[src/rtl/inst_phase_sequencer_pkg.sv]
// Shared phase encodings and instruction field positions for the
// instruction phase sequencer, decoder and ALU.
package inst_phase_sequencer_pkg;

   typedef enum logic [2:0] {
      IDLE     = 3'd0,
      FETCH    = 3'd1,
      GAP      = 3'd2,
      DECODE   = 3'd3,
      EXEC     = 3'd4,
      WRITE    = 3'd5,
      WAIT_REL = 3'd6
   } phase_e;

   localparam int OPC_MSB = 7;
   localparam int OPC_LSB = 4;
   localparam int OPR_MSB = 3;
   localparam int OPR_LSB = 0;

   function automatic phase_e after_gap(phase_e p);
      case (p)
         FETCH:   return DECODE;
         DECODE:  return EXEC;
         default: return WRITE;
      endcase
   endfunction

   function automatic logic [3:0] opcode(logic [7:0] inst);
      return inst[OPC_MSB:OPC_LSB];
   endfunction

   function automatic logic [3:0] operand(logic [7:0] inst);
      return inst[OPR_MSB:OPR_LSB];
   endfunction

endpackage

[src/rtl/inst_phase_sequencer_switch_debouncer.sv]
// Two-flop synchroniser plus stable-count debouncer for a raw switch.
// released flags a genuine low level once the synchroniser has refilled.
module switch_debouncer #(
   parameter logic [15:0] DB_CYCLES = 16'd50000
) (
   input  logic clk,
   input  logic rst_n,
   input  logic sw,
   output logic level,
   output logic released
);

   logic        s1;
   logic        s2;
   logic [15:0] cnt;
   logic [1:0]  prime;

   always_ff @(posedge clk) begin
      if (!rst_n) begin
         s1    <= 1'b0;
         s2    <= 1'b0;
         level <= 1'b0;
         cnt   <= 16'd0;
         prime <= 2'd0;
      end else begin
         s1 <= sw;
         s2 <= s1;
         if (prime != 2'd2)
            prime <= prime + 2'd1;
         if (s2 == level)
            cnt <= 16'd0;
         else if (cnt == DB_CYCLES - 16'd1) begin
            level <= ~level;
            cnt   <= 16'd0;
         end else
            cnt <= cnt + 16'd1;
      end
   end

   // zeros left in the synchroniser by reset are not a real release
   assign released = ~level & ~s2 & prime[1];

endmodule

[src/rtl/inst_phase_sequencer.sv]
// Single-clock fetch/decode/exec/write enable sequencer for the switch CPU.
// Optional INST_CNT output is enabled by defining INST_PHASE_SEQ_CNT_EN.
module inst_phase_sequencer
   import inst_phase_sequencer_pkg::*;
#(
   parameter logic [15:0] DB_CYCLES = 16'd50000,
   parameter logic [1:0]  PHASE_GAP = 2'd1
) (
   input  logic       CLK,
   input  logic       RST_N,
   input  logic       SW_START,
   input  logic [7:0] SW_INST,
   output logic [7:0] INST,
   output logic       DEC_EN,
   output logic       ALU_EN,
   output logic       WRI_EN,
   output logic       BUSY,
   output logic [2:0] PHASE
`ifdef INST_PHASE_SEQ_CNT_EN
  ,output logic [7:0] INST_CNT
`endif
);

   logic       db_level;
   logic       db_released;
   logic       armed;
   logic       press;
   logic [1:0] gap_cnt;
   phase_e     state;
   phase_e     nxt;
   phase_e     gap_to;

   switch_debouncer #(
      .DB_CYCLES(DB_CYCLES)
   ) u_start_db (
      .clk     (CLK),
      .rst_n   (RST_N),
      .sw      (SW_START),
      .level   (db_level),
      .released(db_released)
   );

   assign press = db_level & armed;
   assign PHASE = state;

   always_comb begin
      nxt = state;
      case (state)
         IDLE:     if (press) nxt = FETCH;
         FETCH,
         DECODE,
         EXEC:     nxt = (PHASE_GAP == 2'd0) ? after_gap(state) : GAP;
         GAP:      if (gap_cnt == PHASE_GAP - 2'd1) nxt = gap_to;
         WRITE:    nxt = WAIT_REL;
         WAIT_REL: if (!db_level) nxt = IDLE;
         default:  nxt = IDLE;
      endcase
   end

   always_ff @(posedge CLK) begin
      if (!RST_N) begin
         state   <= IDLE;
         gap_to  <= IDLE;
         gap_cnt <= 2'd0;
         armed   <= 1'b0;
         INST    <= 8'h00;
         DEC_EN  <= 1'b0;
         ALU_EN  <= 1'b0;
         WRI_EN  <= 1'b0;
         BUSY    <= 1'b0;
      end else begin
         state  <= nxt;
         DEC_EN <= (nxt == DECODE);
         ALU_EN <= (nxt == EXEC);
         WRI_EN <= (nxt == WRITE);
         BUSY   <= (nxt != IDLE) && (nxt != WAIT_REL);
         if (press)
            armed <= 1'b0;
         else if (db_released)
            armed <= 1'b1;
         if (state == FETCH)
            INST <= SW_INST;
         if (state == FETCH || state == DECODE || state == EXEC) begin
            gap_to  <= after_gap(state);
            gap_cnt <= 2'd0;
         end else if (state == GAP)
            gap_cnt <= gap_cnt + 2'd1;
      end
   end

`ifdef INST_PHASE_SEQ_CNT_EN
   always_ff @(posedge CLK) begin
      if (!RST_N)
         INST_CNT <= 8'h00;
      else if (state == WRITE)
         INST_CNT <= INST_CNT + 8'h01;
   end
`endif

endmodule

[config.mk]
export PLATFORM = asap7
export DESIGN_NAME = inst_phase_sequencer
export DESIGN_NICKNAME = d
export VERILOG_FILES = /design/src/rtl/inst_phase_sequencer_pkg.sv /design/src/rtl/inst_phase_sequencer_switch_debouncer.sv /design/src/rtl/inst_phase_sequencer.sv
export SDC_FILE = /design/constraint.sdc
export NUM_CORES = 1
export LEC_CHECK = 0
export ABC_CLOCK_PERIOD_IN_PS = 370
export BUFFER_PORTS_ARGS = -buffer_cell BUFx2_ASAP7_75t_R
export CELL_PAD_IN_SITES_DETAIL_PLACEMENT = 0
export CELL_PAD_IN_SITES_GLOBAL_PLACEMENT = 1
export CORE_UTILIZATION = 46
export CORNER = TC
export DETAILED_ROUTE_END_ITERATION = 10
export GPL_TIMING_DRIVEN = 0
export PLACE_DENSITY = 0.89
export RECOVER_POWER = 100
export SETUP_SLACK_MARGIN = 50.0
export SLEW_MARGIN = 15
export SYNTH_ARGS = -nofsm -noshare
export SYNTH_HDL_FRONTEND = slang
export SYNTH_SLANG_ARGS = --single-unit
export TNS_END_PERCENT = 10
[constraint.sdc]
# times in ps, capacitances in fF
create_clock -name CLK -period 370 [get_ports CLK]
set_input_delay 0 -clock CLK [delete_from_list [all_inputs] [get_ports CLK]]
set_output_delay 0 -clock CLK [all_outputs]
set_load 0.5 [all_outputs]
# Yosys cells after proc, flatten, opt, wreduce, memory -nomap -nowiden
# Index checks and enable logic that the tools add are counted.
[totals] rom_bits=0 input_bits=11 ram_bits=0 output_inout_bits=15 register_bits=42 wordCells=53 n_memories=0 latchBits=0
[op_classes] shift=0 eq_ne=13 order_cmp=0 mux=5 n_reduce_logical=11 n_div=0 n_bitwise=7 addsub=3 multipliers=0
[op_table] operator="$add 16x1->16 const B" count=1
[op_table] operator="$eq 16x16->1 const B" count=1
[op_table] operator="$eq 3x3->1 const B" count=5
[op_table] operator="$pmux 3 s5" count=1
[op_table] operator="$eq 3x2->1 const B" count=3
[op_table] operator="$mux 3" count=3
[op_table] operator="$pmux 3 s2" count=1
[op_table] operator="$reduce_or 3->1" count=2
[op_table] operator="$add 2x1->2 const B" count=2
[op_table] operator="$not 1->1" count=4
[op_table] operator="$reduce_or 2->1" count=2
[op_table] operator="$and 1x1->1" count=3
[op_table] operator="$eq 3x1->1 const B" count=1
[op_table] operator="$logic_not 3->1" count=1
[op_table] operator="$ne 3x3->1 const B" count=1
[op_table] operator="$reduce_bool 3->1" count=1
[op_table] operator="$logic_not 2->1" count=1
[op_table] operator="$logic_or 1x1->1" count=2
[op_table] operator="$ne 2x2->1 const B" count=1
[op_table] operator="$reduce_and 2->1" count=1
[op_table] operator="$eq 1x1->1" count=1
[op_table] operator="$logic_and 1x1->1" count=1

# Depth between registers and ports, before layout
# Gate-level depths: netlist of the first run.
[logic_depth] depth_word=5 depth_mapped=6 ltp_nobuf=5

# Hierarchy
# A second synthesis of the first run with hierarchy kept.
[hier_totals] cells_unflattened=198 area_unflattened_um2=27.265
[by_module_without_submodules] module="inst_phase_sequencer" n_inst=1 area_each_um2=14.041 cells_per_inst=104
[by_module_without_submodules] module="switch_debouncer" n_inst=1 area_each_um2=13.224 cells_per_inst=94

# Worst setup path after synthesis of the first run
# Ideal clock, no wire load.
[synth_timing] path_type="register to register" start="reg u_start_db.cnt[0]" end="reg u_start_db.cnt[15]" slack_ps=90.6 period_less_slack_ps=279.4 arrival_time_ps=265.1 stages_incl_launch_ff=6 setup_ps=14.4 path_cell_list="DFFHQNx1 > OR4x2 > OR3x2 > OR4x2 > XOR2x2 > AND2x4"
[synth_between] elab_chain_cells=2 word_cells_on_any_way=3
[synth_rtl] element="start, declared" line_no="inst_phase_sequencer_switch_debouncer.sv:15" rtl="logic [15:0] cnt;"
[synth_rtl] element="start signal, assigned" line_no="inst_phase_sequencer_switch_debouncer.sv:36" rtl="cnt <= cnt + 16'd1;"
[synth_rtl] element="parallel branches: the longest is 2 deep, another holds $add 16x1->16"
# Parallel ways; which one is timed is not known.
# A chain may end at the register's enable or synchronous reset.

# Worst setup path after layout of the first run
# Same ends and word-level chain as after synthesis.

==> metrics.txt, run 1 <==
iteration-0 DRC count of the detailed router=43; worst slack after detailed placement=about 79 ps; FF/Latch Area=12.2 sq um; maximum number of pins on one net before global-route repair=13; kind of critical path=reg2reg; length of routed M3 wiring=roughly 190 microns; number of nets in the finished design=between 200 and 300; die area=90.5 sq um; critical-path cell list=OR4x1 > OR3x2 > OR4x2 > XOR2x2 > AND2x4; number of antenna cells inserted=0; Highest Clock Rate=3260 MHz; Final Wtd Congestion=approximately 0.52; Final Critical Period=between 300 and 400 ps; launch point of the worst reg-to-reg path=u_start_db.cnt[0]; total number of yosys warnings=1; CTS Sinks=42; average cell area after synthesis=between 0.1 and 0.15 sq um; post-route clock period utilization=slightly above 80%; leading cell type in the layout, fill and taps excluded=BUFx2_ASAP7_75t_R; total routed wirelength=435 microns; adder and majority gate portion of the synthesized area=0%; area delta synth->final=22.9%; crit-path leading delay family=simple AND/OR/NAND/NOR gates; CP startpoint kind=flop; xor and xnor fraction of the mapped netlist area=4.94%; Sw Ratio=a little under a quarter; total via count after detailed routing=1839; Total Neg Setup Slack=0 ps; Critical-path top delay cell=DFFHQNx1_ASAP7_75t_R; Buffers on Ports=24; clk buf depth=2; critical path arrival=roughly 350 ps; count of buffering cells on the critical path with inverters included=0; core region area=between 50 and 60 sq um; sequential fraction of design power=64.8%; required time reported for the critical path endpoint=between 400 and 500 ps; fraction of the mapped netlist area in simple logic gates=29.1%; count of nets left with antenna violations after detail routing=0; worst path setup slack after routing=63.3 ps; setup slack of the most critical reg-to-reg path=about 63 ps; number of rows created at floorplan=27; sequential fraction of the synthesis area=47.2%; clk slew on worst S/H paths=38 ps; layout cell share with drive strength beyond 1=40.1%; Leak=30.0 nW; GRT Total Usage=6.37%; DR WL M4=31 microns; startpoint of the lowest-slack hold path=SW_START; number of gates given a new drive strength after cts=0; Pint=0.000165 W; count of cells along the worst hold path=5; Num CTS Buffers=5; half-perimeter wire length after detailed placement=288 microns; unrepaired setup endpoints after global routing=false; routed length on M2=roughly 200 microns; outcome=finished clean; share of the synthesized area in compound gates (AO/OA/AOI/OAI)=between 10% and 20%; number of fillers in the final layout=292; flip-flop and latch count after synthesis=42; number of detailed-routing iterations run before antenna repair=2; number of library cell types mapped by synthesis=29; residual DRC count=0; final slew viol count=0; slew of the pin with the lowest slew margin=60.2 ps; final total power=0.000213 W; final clock skew=5.32 ps; power density normalized to cell area=6680 nW/um^2; Die Span Y=about 9.5 microns; largest stage delay on the critical path=75 ps; area of the mapped netlist=26.0 sq um; final hold violation count=0; Worst Hold End=u_start_db.s1; Final setup violation count=0; Reg-to-Reg End=u_start_db.cnt[15]; Post-Synthesis Cells=190; net switching power=roughly 0.000048 W; combinational fraction of design power=6.1%; TritonCTS clock tree=done; largest vdd supply drop=1.76 mV; path class of the lowest-slack min-delay path=in2reg; Root Buffer Master=BUFx2_ASAP7_75t_R; area occupied by multi-input gates=12.1 sq um; worst relative slew slack=81.2%; Routed WL per cell=approximately 1.4 microns; depth of the worst register-to-register path=5; wire length of the first global-routing pass=729 microns; H-tree level count=2; Mapped Nets=around 200; Worst-Skew Late Latency=54 ps; width of the die=9.51 microns; Top Ports=26; max-capacitance violation count=0; Worst setup EP type=flop; commonest non-fill, non-tap cells in the layout=BUFx2_ASAP7_75t_R (66), DFFHQNx1_ASAP7_75t_R (42), INVx1_ASAP7_75t_R (26); via count of the first global-routing pass=1654; combinational family with the most area after synthesis=simple AND/OR/NAND/NOR gates; overflow left after global routing=0; Crit Path Max Fanout=7; clock network power share=29.1%; average vias per placed instance=6.01; Initial Utilization=a little under half
area by class of cell:
cell class	instances	area share [%]
sequential	42	38.4
multi-input combinational	117	37.8
timing repair buffer	54	12.3
tap	54	4.93
inverter	26	3.56
clock buffer	7	1.60
buffer	5	1.14
clock inverter	1	0.228
what timing repair did:
action,CTS,global route
hold buffers,29,1
setup buffers,0,0
endpoints found under the hold margin,22,1
registers in the layout, summed over array words and instances, names as in the netlist, 2 cells and up:
signal	cells
u_start_db.cnt	16
INST	8
PHASE	3
gap_to	3
gap_cnt	2
u_start_db.prime	2
cells in the mapped netlist, drive strengths merged:
| master | number | area, sq um |
|---|---|---|
| AND2 | 10 | 1.05 |
| AND3 | 18 | 1.57 |
| AND4 | 4 | 0.408 |
| AND5 | 1 | 0.117 |
| AO21 | 3 | 0.262 |
| AO22 | 9 | 1.18 |
| AO32 | 2 | 0.233 |
| AOI21 | 1 | 0.117 |
| BUF | 5 | 0.423 |
| DFFHQN | 42 | 12.2 |
| INV | 26 | 1.15 |
| NAND2 | 17 | 1.49 |
| NOR2 | 5 | 0.437 |
| OA21 | 8 | 0.816 |
| OA211 | 1 | 0.117 |
| OAI21 | 5 | 0.583 |
| OR2 | 4 | 0.379 |
| OR3 | 9 | 0.816 |
| OR4 | 10 | 1.05 |
| OR5 | 2 | 0.233 |
| XNOR2 | 1 | 0.160 |
| XOR2 | 7 | 1.12 |
worst min-delay path: cells and delay by family:
kind / cells / cell delay (ps)
buf+inv: 4 / 65
simple gates: 1 / 17
worst max-delay path by stage:
stage	slack, ps	from	depth (start not counted)	to
floorplan	91	u_start_db.cnt[0]	5	u_start_db.cnt[15]
global route	61	u_start_db.cnt[0]	5	u_start_db.cnt[15]
CTS	71	u_start_db.cnt[0]	5	u_start_db.cnt[15]
global placement	80	u_start_db.cnt[0]	5	u_start_db.cnt[15]
finish	63	u_start_db.cnt[0]	5	u_start_db.cnt[15]
detailed placement	79	u_start_db.cnt[0]	5	u_start_db.cnt[15]
logic make-up (layout without fill, tap and decap cells):
group           Yosys count  count (layout)
xor+xnor                  8               8
flops                    42              42
buf+inv                  31              93
simple gates             80              80
compound gates           29              29
layer usage:
layer	global-route usage [%]	up-vias	part of all wire, %
M1	-	767	-
M2	15.0	963	45
M3	11.3	87	44
M4	2.43	22	7.1
M5	2.64	0	4.1
M6	0	0	0
M7	0	-	0
power by group through the flow:
| stage | clock, W | sequential (W) | combinational [W] |
|---|---|---|---|
| after CTS | 0.0000637 | 0.000138 | 0.0000129 |
| after global placement | 0 | 0.000144 | 0.00000900 |
| after detailed placement | 0 | 0.000144 | 0.00000913 |
| after global routing | 0.0000674 | 0.000138 | 0.0000136 |
| after floorplan | 0 | 0.000144 | 0.00000688 |
| final | 0.0000620 | 0.000138 | 0.0000130 |
stage by stage:
stage | util [%] | hold slack, ps | area (sq um) | cells
2_1_floorplan | - | 6.05 | 26.0 | 190
3_3_place_gp | 53.9 | 22.8 | 29.3 | 268
3_5_place_dp | 53.9 | 22.7 | 29.3 | 268
4_1_cts | 58.9 | 1.54 | 32.0 | 305
5_1_grt | 58.7 | 6.23 | 31.9 | 306
6_report | 58.7 | 9.63 | 31.9 | 306
(Power assumes the default switching activity.)
==> run 2, diff against run 1 <==
Settings changed: ABC_CLOCK_PERIOD_IN_PS 370 to 270, CORE_UTILIZATION 46 to 41, PLACE_DENSITY 0.89 to 0.84.
Clock period 370 ps to 270 ps, I/O delays scaled along.
==> run 2 against run 1 <==
  * First-iteration DRC count grew 4.7%
  * Count of clock-buffer cells in the layout shrank 1
  * Wire length grew 6.0%
  * Critical endpoint unchanged
  * Critical path type unchanged
  * Via count grew 0.33%
  * Die area grew 9.6%
  * Clock skew shrank 1.0 ps
==> metrics.txt, run 2 (synthesized netlist as in run 1, its figures left out) <==
clk slew on worst S/H paths=37 ps; layout cell share with drive strength beyond 1=between 40% and 50%; area occupied by multi-input gates=roughly 12 sq um; post-route standard cell area excluding fillers=33.3 sq um; Buffers on Ports=24; combinational fraction of design power=6.8%; Final setup violation count=0; setup slack of the most critical reg-to-reg path=4 ps; count of nets left with antenna violations after detail routing=0; H-tree level count=2; number of rows created at floorplan=29; maximum number of pins on one net before global-route repair=13; unrepaired setup endpoints after global routing=true; via count of the first global-routing pass=around 1.7k; Worst setup EP type=flop; commonest non-fill, non-tap cells in the layout=BUFx2_ASAP7_75t_R (62), DFFHQNx1_ASAP7_75t_R (42), INVx1_ASAP7_75t_R (26); Hold WS=~3.3 ps; residual DRC count=0; number of gates given a new drive strength after cts=0; Leak=~33 nW; final slew viol count=0; clock network power share=29.0%; Reg-to-Reg End=u_start_db.cnt[15]; total via count after detailed routing=1845; leading cell type in the layout, fill and taps excluded=BUFx2_ASAP7_75t_R; core region area=between 60 and 70 sq um; flip-flop count of the largest register after layout=16; worst slack after detailed placement=-20.7 ps; overflow left after global routing=0; final hold violation count=0; Root Buffer Master=BUFx2_ASAP7_75t_R; critical path arrival=between 300 and 400 ps; wire length of the first global-routing pass=752 microns; largest stage delay on the critical path=62 ps; Worst-Skew Late Latency=approximately 54 ps; max-capacitance violation count=0; CTS Sinks=42; power density normalized to cell area=8840 nW/um^2; Highest Clock Rate=between 3000 and 4000 MHz; required time reported for the critical path endpoint=314 ps; Final Wtd Congestion=0.514; iteration-0 DRC count of the detailed router=45; Pint=approximately 0.00023 W; final clock skew=4.33 ps; Worst Hold End=u_start_db.level; Top Ports=26; GRT Total Usage=5.85%; TritonCTS clock tree=done; count of cells along the worst hold path=3; clk buf depth=2; Sw Ratio=between 20% and 30%; Final Critical Period=between 200 and 300 ps; Crit Path Max Fanout=2; largest vdd supply drop=3.08 mV; path class of the lowest-slack min-delay path=in2reg; worst path setup slack after routing=3.97 ps; Die Span Y=9.96 microns; slew of the pin with the lowest slew margin=a little under 60 ps; launch point of the worst reg-to-reg path=u_start_db.cnt[3]; CP startpoint kind=flop; depth of the worst register-to-register path=5; net switching power=0.0000675 W; kind of critical path=reg2reg; Initial Utilization=42.1%; largest registers=u_start_db.cnt (16), INST (8); critical-path cell list=OR4x2 > OR3x2 > OR4x2 > XOR2x2 > AND2x4; width of the die=9.96 microns; length of routed M3 wiring=213 microns; area delta synth->final=28.4%; half-perimeter wire length after detailed placement=292 microns; DR WL M4=between 30 and 40 microns; FF/Latch Area=12.2 sq um; cell mode on critical path=OR4x2_ASAP7_75t_R; number of antenna cells inserted=0; startpoint of the lowest-slack hold path=RST_N; crit-path leading delay family=simple AND/OR/NAND/NOR gates; count of buffering cells on the critical path with inverters included=0; routed length on M2=~200 microns; sequential fraction of design power=approximately 64%; total routed wirelength=between 400 and 500 microns; Top reg by flops=u_start_db.cnt; Critical-path top delay cell=DFFHQNx1_ASAP7_75t_R; average vias per placed instance=about 5.7; die area=99.2 sq um; outcome=finished clean; worst relative slew slack=between 80 and 90%; Routed WL per cell=1.43 microns; Num CTS Buffers=5; number of fillers in the final layout=314; number of nets in the finished design=275; post-route clock period utilization=98.5%; cell area after placement=29.4 sq um; number of detailed-routing iterations run before antenna repair=4
-- run 2: cell count changes in the layout (fill, tap and decap cells not counted) --
cell / previous run / this run
AND2x4_ASAP7_75t_R: 2 / 3
BUFx2_ASAP7_75t_R: 66 / 62
BUFx3_ASAP7_75t_R: 0 / 12
BUFx4f_ASAP7_75t_R: 0 / 2
BUFx6f_ASAP7_75t_R: 0 / 1
OR4x1_ASAP7_75t_R: 9 / 8
OR4x2_ASAP7_75t_R: 1 / 2
-- run 2: stage by stage --
| step | setup TNS, ps | power, W | util (%) | cells |
|---|---|---|---|---|
| finish | 0 | 0.000295 | 54.0 | 322 |
| global placement | -22.1 | 0.000210 | 47.6 | 272 |
| floorplan | -9.44 | 0.000207 | - | 190 |
| global route | 0 | 0.000300 | 54.0 | 322 |
| CTS | 0 | 0.000296 | 53.9 | 321 |
| detailed placement | -25.6 | 0.000210 | 47.6 | 272 |
-- run 2: what timing repair did --
action / CTS / global route
pin swaps: 8 / 3
setup buffers: 12 / 1
gates cloned: 1 / 0
hold endpoints to repair: 18 / 0
hold buffers: 29 / 0
endpoints found under the setup margin: 18 / 21
-- run 2: worst register-to-register path: stages, from the launching register on --
cell and delay, ps:
DFFHQNx1_ASAP7_75t_R 62, OR4x2_ASAP7_75t_R 54, OR3x2_ASAP7_75t_R 39, OR4x2_ASAP7_75t_R 48, XOR2x2_ASAP7_75t_R 36, AND2x4_ASAP7_75t_R 18
-- run 2: per-layer routing --
layer  global-route usage (%)  vias up  part of all wire (%)
M5                       1.73        0                   3.5
M1                          -      793                     -
M6                          0        0                     0
M3                       11.1       89                    46
M4                       2.11       18                   7.6
M2                       13.5      945                    42
M7                          0        -                     0
-- run 2: power by group through the flow --
stage,sequential [W],combinational [W],clock [W]
2_1_floorplan,0.000198,0.00000942,0
3_3_place_gp,0.000198,0.0000123,0
3_5_place_dp,0.000198,0.0000125,0
4_1_cts,0.000189,0.0000198,0.0000866
5_1_grt,0.000189,0.0000208,0.0000902
6_report,0.000189,0.0000199,0.0000853
-- run 2: cell type report --
class | instances | area share [%]
Sequential cell | 42 | 36.7
Inverter | 26 | 3.41
Clock inverter | 1 | 0.219
Timing Repair Buffer | 66 | 15.1
Buffer | 5 | 1.27
Tap cell | 58 | 5.07
Clock buffer | 6 | 1.44
Multi-Input combinational cell | 118 | 36.7
-- run 2: worst max path at each step --
stage               cells past startpoint  slack [ps]               from            endpoint
finish                                  5           4  u_start_db.cnt[3]  u_start_db.cnt[15]
global route                            6           2  u_start_db.cnt[3]    u_start_db.level
CTS                                     5           8  u_start_db.cnt[0]  u_start_db.cnt[15]
detailed placement                      5         -21  u_start_db.cnt[0]  u_start_db.cnt[15]
global placement                        5         -20  u_start_db.cnt[0]  u_start_db.cnt[15]
floorplan                               5          -9  u_start_db.cnt[0]  u_start_db.cnt[15]
==> run 3, diff against run 2 <==
Settings changed: REMOVE_ABC_BUFFERS set to 1.
==> run 3 against run 2 <==
  * Count of clock-buffer cells in the layout did not move
  * Wire length fell by 1.7%
  * Sequential power about the same
  * Non-clock buffer count grew 2
  * Combinational power about the same
  * Critical path type unchanged
  * Total power is 0.19% higher
  * Critical path depth did not move
==> metrics.txt, run 3 (synthesized netlist as in run 1, its figures left out) <==
Initial Utilization=between 40% and 50%; Final Critical Period=259 ps; H-tree level count=2; number of rows created at floorplan=29; critical path arrival=320 ps; final slew viol count=0; clk buf depth=2; flip-flop count of the largest register after layout=16; timing startpoint of the critical path=u_start_db.cnt[3]; dpl cells=268; residual DRC count=0; Buffers on Ports=25; path class of the lowest-slack min-delay path=in2reg; Worst setup EP type=flop; maximum number of pins on one net before global-route repair=19; width of the die=9.96 microns; final clock skew=7.27 ps; GRT Total Usage=5.80%; Critical-path top delay cell=DFFHQNx1_ASAP7_75t_R; Highest Clock Rate=3860 MHz; largest stage delay on the critical path=a little over 60 ps; layout cell share with drive strength beyond 1=43.8%; slew of the pin with the lowest slew margin=95.2 ps; unrepaired setup endpoints after global routing=true; final hold violation count=0; setup slack of the most critical reg-to-reg path=11 ps; Top reg by flops=u_start_db.cnt; area occupied by multi-input gates=12.0 sq um; largest registers=u_start_db.cnt (16), INST (8); commonest non-fill, non-tap cells in the layout=BUFx2_ASAP7_75t_R (61), DFFHQNx1_ASAP7_75t_R (40), INVx1_ASAP7_75t_R (26); Leak=33.1 nW; average vias per placed instance=5.89; area delta synth->final=28.6%; CTS Sinks=between 40 and 50; Reg-to-Reg End=u_start_db.cnt[15]; core region area=61.7 sq um; number of detailed-routing iterations run before antenna repair=3; iteration-0 DRC count of the detailed router=15; count of nets left with antenna violations after detail routing=0; Root Buffer Master=BUFx2_ASAP7_75t_R; Worst-Skew Late Latency=roughly 55 ps; number of nets in the finished design=276; Routed WL per cell=1.40 microns; CP startpoint kind=flop; die area=99.2 sq um; depth of the worst register-to-register path=5; worst relative slew slack=between 70% and 80%; Die Span Y=about 10 microns; Num CTS Buffers=5; length of routed M3 wiring=about 230 microns; clk slew on worst S/H paths=between 40 and 50 ps; launch point of the worst reg-to-reg path=u_start_db.cnt[3]; post-route clock period utilization=96.0%; routed length on M2=178 microns; largest vdd supply drop=2.00 mV; wire length of the first global-routing pass=751 microns; Final Wtd Congestion=0.528; kind of critical path=reg2reg; total via count after detailed routing=approximately 1.9k; Final setup violation count=0; half-perimeter wire length after detailed placement=285 microns; number of antenna cells inserted=0; capture point of the worst path=u_start_db.cnt[15]; power density normalized to cell area=8840 nW/um^2; required time reported for the critical path endpoint=331 ps; critical-path cell list=OR4x2 > OR4x1 > OR3x1 > AND2x2 > AND2x4; overflow left after global routing=0; Top Ports=26; outcome=finished clean; Crit Path Max Fanout=10; leading cell type in the layout, fill and taps excluded=BUFx2_ASAP7_75t_R; max-capacitance violation count=0; DR WL M4=26 microns; Hold WS=1.90 ps; number of fillers in the final layout=321; TritonCTS clock tree=done; via count of the first global-routing pass=1782; FF/Latch Area=12.3 sq um; total routed wirelength=453 microns; post-layout instance count excluding filler cells=roughly 320
run 3: where the power goes:
group | switching, W | total (W) | internal (W)
logic | 0.00000679 | 0.0000196 | 0.0000128
clock network | 0.0000590 | 0.0000863 | 0.0000273
registers | 0.00000243 | 0.000189 | 0.000187
run 3: final cells by class:
type	instances	share of cell area [%]
Sequential cell	42	36.8
Multi-Input combinational cell	117	36.1
Tap cell	58	5.07
Inverter	26	3.41
Clock inverter	1	0.218
Clock buffer	6	1.44
Timing Repair Buffer	73	17.0
run 3: how the worst min path moves through the flow:
stage                                    to  cells after the start  startpoint
after floorplan           u_start_db.cnt[1]                      1       RST_N
after global placement        u_start_db.s1                      2    SW_START
after detailed placement      u_start_db.s1                      2    SW_START
after CTS                 u_start_db.cnt[1]                      3       RST_N
after global routing               PHASE[2]                      3       RST_N
final                            gap_cnt[0]                      3       RST_N
run 3: timing repair:
item,4_1_cts,5_1_grt
pin swaps,7,5
setup endpoints to repair,33,32
setup buffers,11,8
hold endpoints to repair,22,0
hold buffers,29,0
resized for setup,3,1
run 3: critical path: cells and delay by family (launching register included):
kind	cells	cell delay, ps
flip-flops	1	62
AND/OR/NAND/NOR	5	202
run 3: metal layers:
metal	global-route usage (%)	share of wire, %
M7	0	0
M6	0	0
M4	2.11	5.7
M2	12.2	39
M3	12.0	51
M5	1.77	3.8
run 3: per-stage QoR:
stage	instance area, sq um	power (W)	TNS, ps	setup slack, ps	util (%)
after global routing	33.4	0.000303	0	3.06	54.1
after detailed placement	29.1	0.000210	-27.4	-20.7	47.1
after global placement	29.1	0.000210	-30.1	-20.3	47.1
after CTS	32.8	0.000297	0	7.40	53.2
final	33.4	0.000295	0	10.9	54.1
after floorplan	25.5	0.000206	-9.44	-9.44	-
